==> src/rtl/iir_sos_cascade_tdm_if.sv <==
// Sample, coefficient and status signals of the TDM biquad cascade.
// The master drives samples and coefficients; the slave is the filter.
interface iir_sos_cascade_tdm_if #(
   parameter int N_STAGES  = 4,
   parameter int COEF_SIZE = 20,
   parameter int DATA_SIZE = 24
);
   localparam int AW = $clog2(N_STAGES) + 3;

   logic                        sample_trig;
   logic signed [DATA_SIZE-1:0] data_in;
   logic                        coef_wr_en;
   logic [AW-1:0]               coef_wr_addr;
   logic signed [COEF_SIZE-1:0] coef_wr_data;
   logic                        coef_commit;
   logic signed [DATA_SIZE-1:0] data_out;
   logic                        data_valid;
   logic                        busy;
   logic                        overrun;
   logic                        commit_done;

   modport master (
      output sample_trig, data_in,
      output coef_wr_en, coef_wr_addr,
      output coef_wr_data, coef_commit,
      input  data_out, data_valid,
      input  busy, overrun, commit_done
   );

   modport slave (
      input  sample_trig, data_in,
      input  coef_wr_en, coef_wr_addr,
      input  coef_wr_data, coef_commit,
      output data_out, data_valid,
      output busy, overrun, commit_done
   );
endinterface

==> src/rtl/iir_sos_cascade_tdm.sv <==
// Cascade of direct-form-I biquads sharing one multiplier, 7 cycles/stage.
// Double-buffered coefficients: shadow takes writes, commit copies to active.
module iir_sos_cascade_tdm #(
   parameter int N_STAGES  = 4,
   parameter int COEF_SIZE = 20,
   parameter int COEF_FRAC = 18,
   parameter int DATA_SIZE = 24
) (
   input logic clk,
   input logic reset,
   iir_sos_cascade_tdm_if.slave bus
);
   localparam int SW    = (N_STAGES > 1) ? $clog2(N_STAGES) : 1;
   localparam int PW    = COEF_SIZE + DATA_SIZE;
   localparam int ACC_W = DATA_SIZE + COEF_SIZE + 3;

   typedef logic signed [COEF_SIZE-1:0] coef_t;
   typedef logic signed [DATA_SIZE-1:0] data_t;
   typedef logic signed [ACC_W:0]       wide_t;

   localparam coef_t ONE  = COEF_SIZE'(1) << COEF_FRAC;
   localparam data_t DMAX = {1'b0, {(DATA_SIZE-1){1'b1}}};
   localparam data_t DMIN = {1'b1, {(DATA_SIZE-1){1'b0}}};
   localparam wide_t HALF = (ACC_W+1)'(1) <<< (COEF_FRAC-1);
   localparam wide_t TMAX = (ACC_W+1)'(DMAX);
   localparam wide_t TMIN = (ACC_W+1)'(DMIN);
   localparam logic [SW-1:0] LAST = SW'(N_STAGES-1);

   typedef enum logic [2:0] {
      IDLE, GAIN, MAC_B0, MAC_B1,
      MAC_B2, MAC_A1, MAC_A2, WB
   } state_t;

   state_t  state;
   logic [SW-1:0] stage;
   logic    pending;
   coef_t   shadow [N_STAGES][6];
   coef_t   active [N_STAGES][6];
   data_t   x1 [N_STAGES];
   data_t   x2 [N_STAGES];
   data_t   y1 [N_STAGES];
   data_t   y2 [N_STAGES];
   data_t   xin;
   data_t   xg;
   logic signed [ACC_W-1:0] acc;
   logic signed [ACC_W-1:0] prod_ext;
   logic signed [PW-1:0]    prod;
   coef_t   mc;
   data_t   md;
   data_t   y_wb;
   logic [SW-1:0] ws;
   logic [2:0]    wi;

   // Round half-up at the binary point, then clamp to sample range
   function automatic data_t rnd_sat(input logic signed [ACC_W-1:0] a);
      wide_t t;
      t = a;
      t = (t + HALF) >>> COEF_FRAC;
      if (t > TMAX) return DMAX;
      else if (t < TMIN) return DMIN;
      else return t[DATA_SIZE-1:0];
   endfunction

   assign ws       = SW'(bus.coef_wr_addr >> 3);
   assign wi       = bus.coef_wr_addr[2:0];
   assign prod     = mc * md;
   assign prod_ext = ACC_W'(prod);
   assign y_wb     = rnd_sat(acc);

   // Select the one coefficient/data pair multiplied this cycle
   always_comb begin
      mc = active[stage][0];
      md = xg;
      case (state)
         GAIN:   begin mc = active[stage][5]; md = xin;       end
         MAC_B1: begin mc = active[stage][1]; md = x1[stage]; end
         MAC_B2: begin mc = active[stage][2]; md = x2[stage]; end
         MAC_A1: begin mc = active[stage][3]; md = y1[stage]; end
         MAC_A2: begin mc = active[stage][4]; md = y2[stage]; end
         default: ;
      endcase
   end

   // Shadow bank accepts writes at any time; idx 6 and 7 are dropped
   always_ff @(posedge clk or negedge reset) begin
      if (!reset) begin
         for (int s = 0; s < N_STAGES; s++)
            for (int k = 0; k < 6; k++)
               shadow[s][k] <= (k == 0 || k == 5) ? ONE : '0;
      end else if (bus.coef_wr_en && wi < 3'd6 &&
                   int'(ws) < N_STAGES) begin
         shadow[ws][wi] <= bus.coef_wr_data;
      end
   end

   // Sequencer, MAC datapath, history, active bank and status pulses
   always_ff @(posedge clk or negedge reset) begin
      if (!reset) begin
         state           <= IDLE;
         stage           <= '0;
         pending         <= 1'b0;
         xin             <= '0;
         xg              <= '0;
         acc             <= '0;
         bus.data_out    <= '0;
         bus.data_valid  <= 1'b0;
         bus.busy        <= 1'b0;
         bus.overrun     <= 1'b0;
         bus.commit_done <= 1'b0;
         for (int s = 0; s < N_STAGES; s++) begin
            x1[s] <= '0;
            x2[s] <= '0;
            y1[s] <= '0;
            y2[s] <= '0;
            for (int k = 0; k < 6; k++)
               active[s][k] <= (k == 0 || k == 5) ? ONE : '0;
         end
      end else begin
         bus.data_valid  <= 1'b0;
         bus.overrun     <= 1'b0;
         bus.commit_done <= 1'b0;
         if (state != IDLE && bus.sample_trig)
            bus.overrun <= 1'b1;
         if (state != IDLE && bus.coef_commit)
            pending <= 1'b1;
         case (state)
            IDLE: begin
               if (bus.coef_commit) begin
                  active          <= shadow;
                  bus.commit_done <= 1'b1;
               end
               if (bus.sample_trig) begin
                  xin      <= bus.data_in;
                  stage    <= '0;
                  state    <= GAIN;
                  bus.busy <= 1'b1;
               end
            end
            GAIN: begin
               xg    <= rnd_sat(prod_ext);
               state <= MAC_B0;
            end
            MAC_B0: begin
               acc   <= prod_ext;
               state <= MAC_B1;
            end
            MAC_B1: begin
               acc   <= acc + prod_ext;
               state <= MAC_B2;
            end
            MAC_B2: begin
               acc   <= acc + prod_ext;
               state <= MAC_A1;
            end
            MAC_A1: begin
               acc   <= acc - prod_ext;
               state <= MAC_A2;
            end
            MAC_A2: begin
               acc   <= acc - prod_ext;
               state <= WB;
            end
            WB: begin
               x2[stage] <= x1[stage];
               x1[stage] <= xg;
               y2[stage] <= y1[stage];
               y1[stage] <= y_wb;
               xin       <= y_wb;
               if (stage == LAST) begin
                  state          <= IDLE;
                  bus.busy       <= 1'b0;
                  bus.data_out   <= y_wb;
                  bus.data_valid <= 1'b1;
                  if (pending || bus.coef_commit) begin
                     active          <= shadow;
                     bus.commit_done <= 1'b1;
                     pending         <= 1'b0;
                  end
               end else begin
                  stage <= stage + 1'b1;
                  state <= GAIN;
               end
            end
         endcase
      end
   end
endmodule
==> src/flat_wrapper.sv <==
// flat-port wrapper written by rule: the top's interface ports become plain ports
module iir_sos_cascade_tdm_flat 
#(
   parameter int N_STAGES  = 4,
   parameter int COEF_SIZE = 20,
   parameter int COEF_FRAC = 18,
   parameter int DATA_SIZE = 24
)
  (clk, reset, bus_sample_trig, bus_data_in, bus_coef_wr_en, bus_coef_wr_addr, bus_coef_wr_data, bus_coef_commit, bus_data_out, bus_data_valid, bus_busy, bus_overrun, bus_commit_done);
  iir_sos_cascade_tdm_if #(.N_STAGES(N_STAGES), .COEF_SIZE(COEF_SIZE), .DATA_SIZE(DATA_SIZE)) bus_i ();
  input logic clk;
  input logic reset;
  input wire logic [$bits(bus_i.sample_trig)-1:0] bus_sample_trig;
  input wire logic [$bits(bus_i.data_in)-1:0] bus_data_in;
  input wire logic [$bits(bus_i.coef_wr_en)-1:0] bus_coef_wr_en;
  input wire logic [$bits(bus_i.coef_wr_addr)-1:0] bus_coef_wr_addr;
  input wire logic [$bits(bus_i.coef_wr_data)-1:0] bus_coef_wr_data;
  input wire logic [$bits(bus_i.coef_commit)-1:0] bus_coef_commit;
  output wire logic [$bits(bus_i.data_out)-1:0] bus_data_out;
  output wire logic [$bits(bus_i.data_valid)-1:0] bus_data_valid;
  output wire logic [$bits(bus_i.busy)-1:0] bus_busy;
  output wire logic [$bits(bus_i.overrun)-1:0] bus_overrun;
  output wire logic [$bits(bus_i.commit_done)-1:0] bus_commit_done;
  assign bus_i.sample_trig = bus_sample_trig;
  assign bus_i.data_in = bus_data_in;
  assign bus_i.coef_wr_en = bus_coef_wr_en;
  assign bus_i.coef_wr_addr = bus_coef_wr_addr;
  assign bus_i.coef_wr_data = bus_coef_wr_data;
  assign bus_i.coef_commit = bus_coef_commit;
  assign bus_data_out = bus_i.data_out;
  assign bus_data_valid = bus_i.data_valid;
  assign bus_busy = bus_i.busy;
  assign bus_overrun = bus_i.overrun;
  assign bus_commit_done = bus_i.commit_done;
  iir_sos_cascade_tdm #(.N_STAGES(N_STAGES), .COEF_SIZE(COEF_SIZE), .COEF_FRAC(COEF_FRAC), .DATA_SIZE(DATA_SIZE)) u_core (.clk(clk), .reset(reset), .bus(bus_i));
endmodule
==> config.mk <==
export PLATFORM = asap7
export DESIGN_NAME = iir_sos_cascade_tdm_flat
export DESIGN_NICKNAME = d
export VERILOG_FILES = /design/src/rtl/iir_sos_cascade_tdm_if.sv /design/src/rtl/iir_sos_cascade_tdm.sv /design/src/flat_wrapper.sv
export SDC_FILE = /design/constraint.sdc
export NUM_CORES = 2
export LEC_CHECK = 0
export BUFFER_PORTS_ARGS = -buffer_cell BUFx2_ASAP7_75t_R
export CORE_MARGIN = 0.5
export CORE_UTILIZATION = 60
export CORNER = TC
export DETAILED_ROUTE_END_ITERATION = 10
export PLACE_DENSITY = 0.82
export REMOVE_ABC_BUFFERS = 1
export SLEW_MARGIN = 25
export SYNTH_ARGS = -nofsm -noshare
export SYNTH_HDL_FRONTEND = slang
export SYNTH_SLANG_ARGS = --single-unit
==> constraint.sdc <==
# times in ps, capacitances in fF
create_clock -name clk -period 3790 [get_ports clk]
set_input_delay 189.5 -clock clk [delete_from_list [all_inputs] [get_ports clk]]
set_output_delay 189.5 -clock clk [all_outputs]
set_load 1 [all_outputs]
==> results.toml <==
[floorplanning]
pin_count = 82
die-width_um = 48.6
num_rows = 176
core_area_um2 = 2260
die_h_um = 48.6
initial_utilization_pct = 60.3
dieArea_um2 = 2370

[yosys]
synth_top_area_share_pct = 40.3
ys_seq_area_share_pct = 40.3
yosys-top-cells-area = "DFFASRHQNx1, NAND2x1, FAx1"
async_flop_share_pct = 100
ys_warn_count = 1
synth.largest_area_cell = "DFFASRHQNx1"
ys.flop_type = "DFFASRHQNx1"
synth_cell_types = 48
synth_area_um2 = 1360
syn_inst = 9884
avgSynthCellArea_um2 = 0.138
ys_ff_latch = 1449

[worst_setup_path]
crit_type = "register to register"
reg2reg_from = "u_core.stage[0]$_DFFE_PN0P_"
cp-endpoint = "u_core.acc[45]$_DFFE_PN0P_"
crit_path_start_kind = "register"
critPathArrivalTime_ps = 2132
cp_common_cell = "FAx1"
cp-end-kind = "register"
reg2reg_depth = 42
slowest_stage = "DFFASRHQNx1"
timing.rr.end = "u_core.acc[45]$_DFFE_PN0P_"
startpoint = "u_core.stage[0]$_DFFE_PN0P_"
cp_max_fo = 78
worst_path_largest_cell_delay_ps = 112
worstPathRequired_ps = 3881
reg2reg_slack_ps = 1749

[final_layout]
fillers = 10618
syn_to_final_growth_pct = 7.67
final_nets = 11470
drive_gt1_share_pct = 27.5
stdcell_area_um2 = 1470
mostFrequentLayoutCells = "DFFASRHQNx1, TIEHIx1, INVx1, NAND2x1, OA21x2"
num_antenna_cells = 0

[clock_tree]
clock_sinks = 1449
cts-root-buf = "BUFx16f"
cts_resized = 0
cts.path.max_buffers = 3
htree_levels = 3
cts_hold_buf = 0
cts_tree = "done"
clk_latency_ps = 110
clk_pin_slew_ps = 18
cts_inserted_buffers = 80
post_cts.repair.setup_buffers = 0

[placement]
gp_congestion = 0.626
port_buffers = 81
hpwlAfterDp_um = 20000
place_area_um2 = 1410

[detailed_routing]
routed-wl-m4_um = 4800
dr.first_iter.drc_count = 2756
drt-vias-per-instance = 8.01
drc = 0
drt_wl_total_um = 30400
ant_nets = 0
wire_per_inst_um = 2.65
num_vias = 91787
drtPass1Iterations = 6
wl_m3_um = 16000
wl_m2_um = 8990

[sta]
fin_worst_skew_ps = 18.7
rsz0062_at_grt = "no"
tightest_slew_ps = 449
finalMaxSlewViolations = 120
slew_headroom_pct = -40.2
setup_viol_count_final = 0
min_period_ps = 2041
clock.fmax_ghz = 0.490
fin_crit_sh_pct = 53.9
hold_viol_final = 0

[global_route]
grt_pass1_wl_um = 46500
grt_usage_pct = 15.2
grt_max_degree = 194
grt_pass1_vias = 83386
grt_remaining_overflow = 0

[outcome]
violations = "slew limit"
outcome = "complete, but fails checks"

[hold_path]
hold_class = "register to register"

[flow_run]
max_cap_viol_count = 0
[kinds of logic (layout without fill, tap and decap cells)]
group,after synthesis,after routing,share of synthesized area [%]
simple gates,3016,3016,19.7
compound gates,2572,2572,20.1
buf+inv,1942,1625,7.82
flops,1449,1449,40.3
fa+ha+maj,538,538,7.68
xor+xnor,366,366,4.31
other cells,1,1449,0.00321
[state kept, by name, indices dropped and copies added, names as in the netlist]
| signal | cells |
|---|---|
| u_core.bus.busy | 1 |
| u_core.bus.data_valid | 1 |
| u_core.bus.overrun | 1 |
| u_core.y2 | 96 |
| u_core.y1 | 96 |
| u_core.shadow | 480 |
| u_core.xg | 24 |
| u_core.state | 3 |
| u_core.xin | 24 |
| u_core.stage | 2 |
| u_core.pending | 1 |
| u_core.x1 | 96 |
| u_core.acc | 47 |
| u_core.x2 | 96 |
| u_core.bus.commit_done | 1 |
| u_core.active | 480 |
[area by class of cell]
cell class / instances / area [µm²] / area share [%]
clock inverter: 24 / 5.77 / 0.394
inverter: 1227 / 53.8 / 3.67
multi-input combinational: 6492 / 706 / 48.2
tie: 1449 / 63.4 / 4.32
clock buffer: 123 / 40.9 / 2.79
sequential: 1449 / 549 / 37.5
tap: 441 / 12.9 / 0.877
timing repair buffer: 251 / 34.2 / 2.33
[worst max-delay path: cells and delay by family, from the launching register on]
kind                       cells  cell delay (ps)
adders and majority gates      7              381
and+or+nand+nor               14              612
xor gates and xnor gates       4              169
AOI/OAI and AO/OA              7              249
DFF                            1              112
buffers and inverters         10              364
[synthesized netlist by cell type (5+ instances only)]
cell            n
AOI211x1        7
BUFx3          13
BUFx2         695
OR5x1          27
AO211x2         6
XOR2x2        109
AND5x1         13
AOI21x1       367
OA22x2         10
NOR2x1        543
AO21x1        682
MAJx2          72
AND2x2        723
NAND3x1         6
AO22x1         13
AOI22x1         5
OA31x2         16
AND3x1        115
FAx1          466
AO32x1         14
AO31x2          5
AO222x2        16
AO221x1        42
OR2x2         137
NAND2x1      1209
OA21x2        861
OAI22x1        17
BUFx6f          5
OR4x1          52
NOR3x1         16
DFFASRHQNx1  1449
INVx1        1224
XNOR2x2       254
OAI21x1        96
AND4x1         50
OA211x2       412
OR3x1         121
[per-stage QoR]
step | setup slack, ps | setup TNS (ps) | hold WS, ps | util, % | std cells
after detailed placement | 1769 | 0 | 56.5 | 62.4 | 11282
final | 1749 | 0 | 55.9 | 64.9 | 11456
after floorplan | -6273 | -3410220 | 54.6 | - | 10617
after global routing | 1695 | 0 | 57.8 | 64.9 | 11456
after global placement | 1784 | 0 | 56.3 | 62.1 | 11264
after CTS | 1758 | 0 | 56.2 | 64.4 | 11429
[routing by layer]
layer  GRT usage (%)  part of all wire [%]  up-vias
M1                 -                     -    31416
M2              35.9                    30    52044
M3              33.1                    53     7811
M4              3.47                    16      500
M5              2.13                   2.0       14
M6                 0                 0.043        2
M7                 0                0.0033        -
[worst min path at each step]
stage	start	endpoint	slack, ps	cells after the start
after floorplan	u_core.active[0]$_DFFE_PN0P_	u_core.active[0]$_DFFE_PN0P_	55	1
after global placement	u_core.active[293]$_DFFE_PN0P_	u_core.active[293]$_DFFE_PN0P_	56	1
after detailed placement	u_core.active[263]$_DFFE_PN0P_	u_core.active[263]$_DFFE_PN0P_	56	1
after CTS	u_core.active[346]$_DFFE_PN0P_	u_core.active[346]$_DFFE_PN0P_	56	1
after global routing	u_core.active[401]$_DFFE_PN0P_	u_core.active[401]$_DFFE_PN0P_	58	1
final	u_core.active[40]$_DFFE_PN0P_	u_core.active[40]$_DFFE_PN0P_	56	1
Power is left out: the tool's default activity adds up to more than one toggle a clock period on the data nets, which glitch-free logic cannot reach.
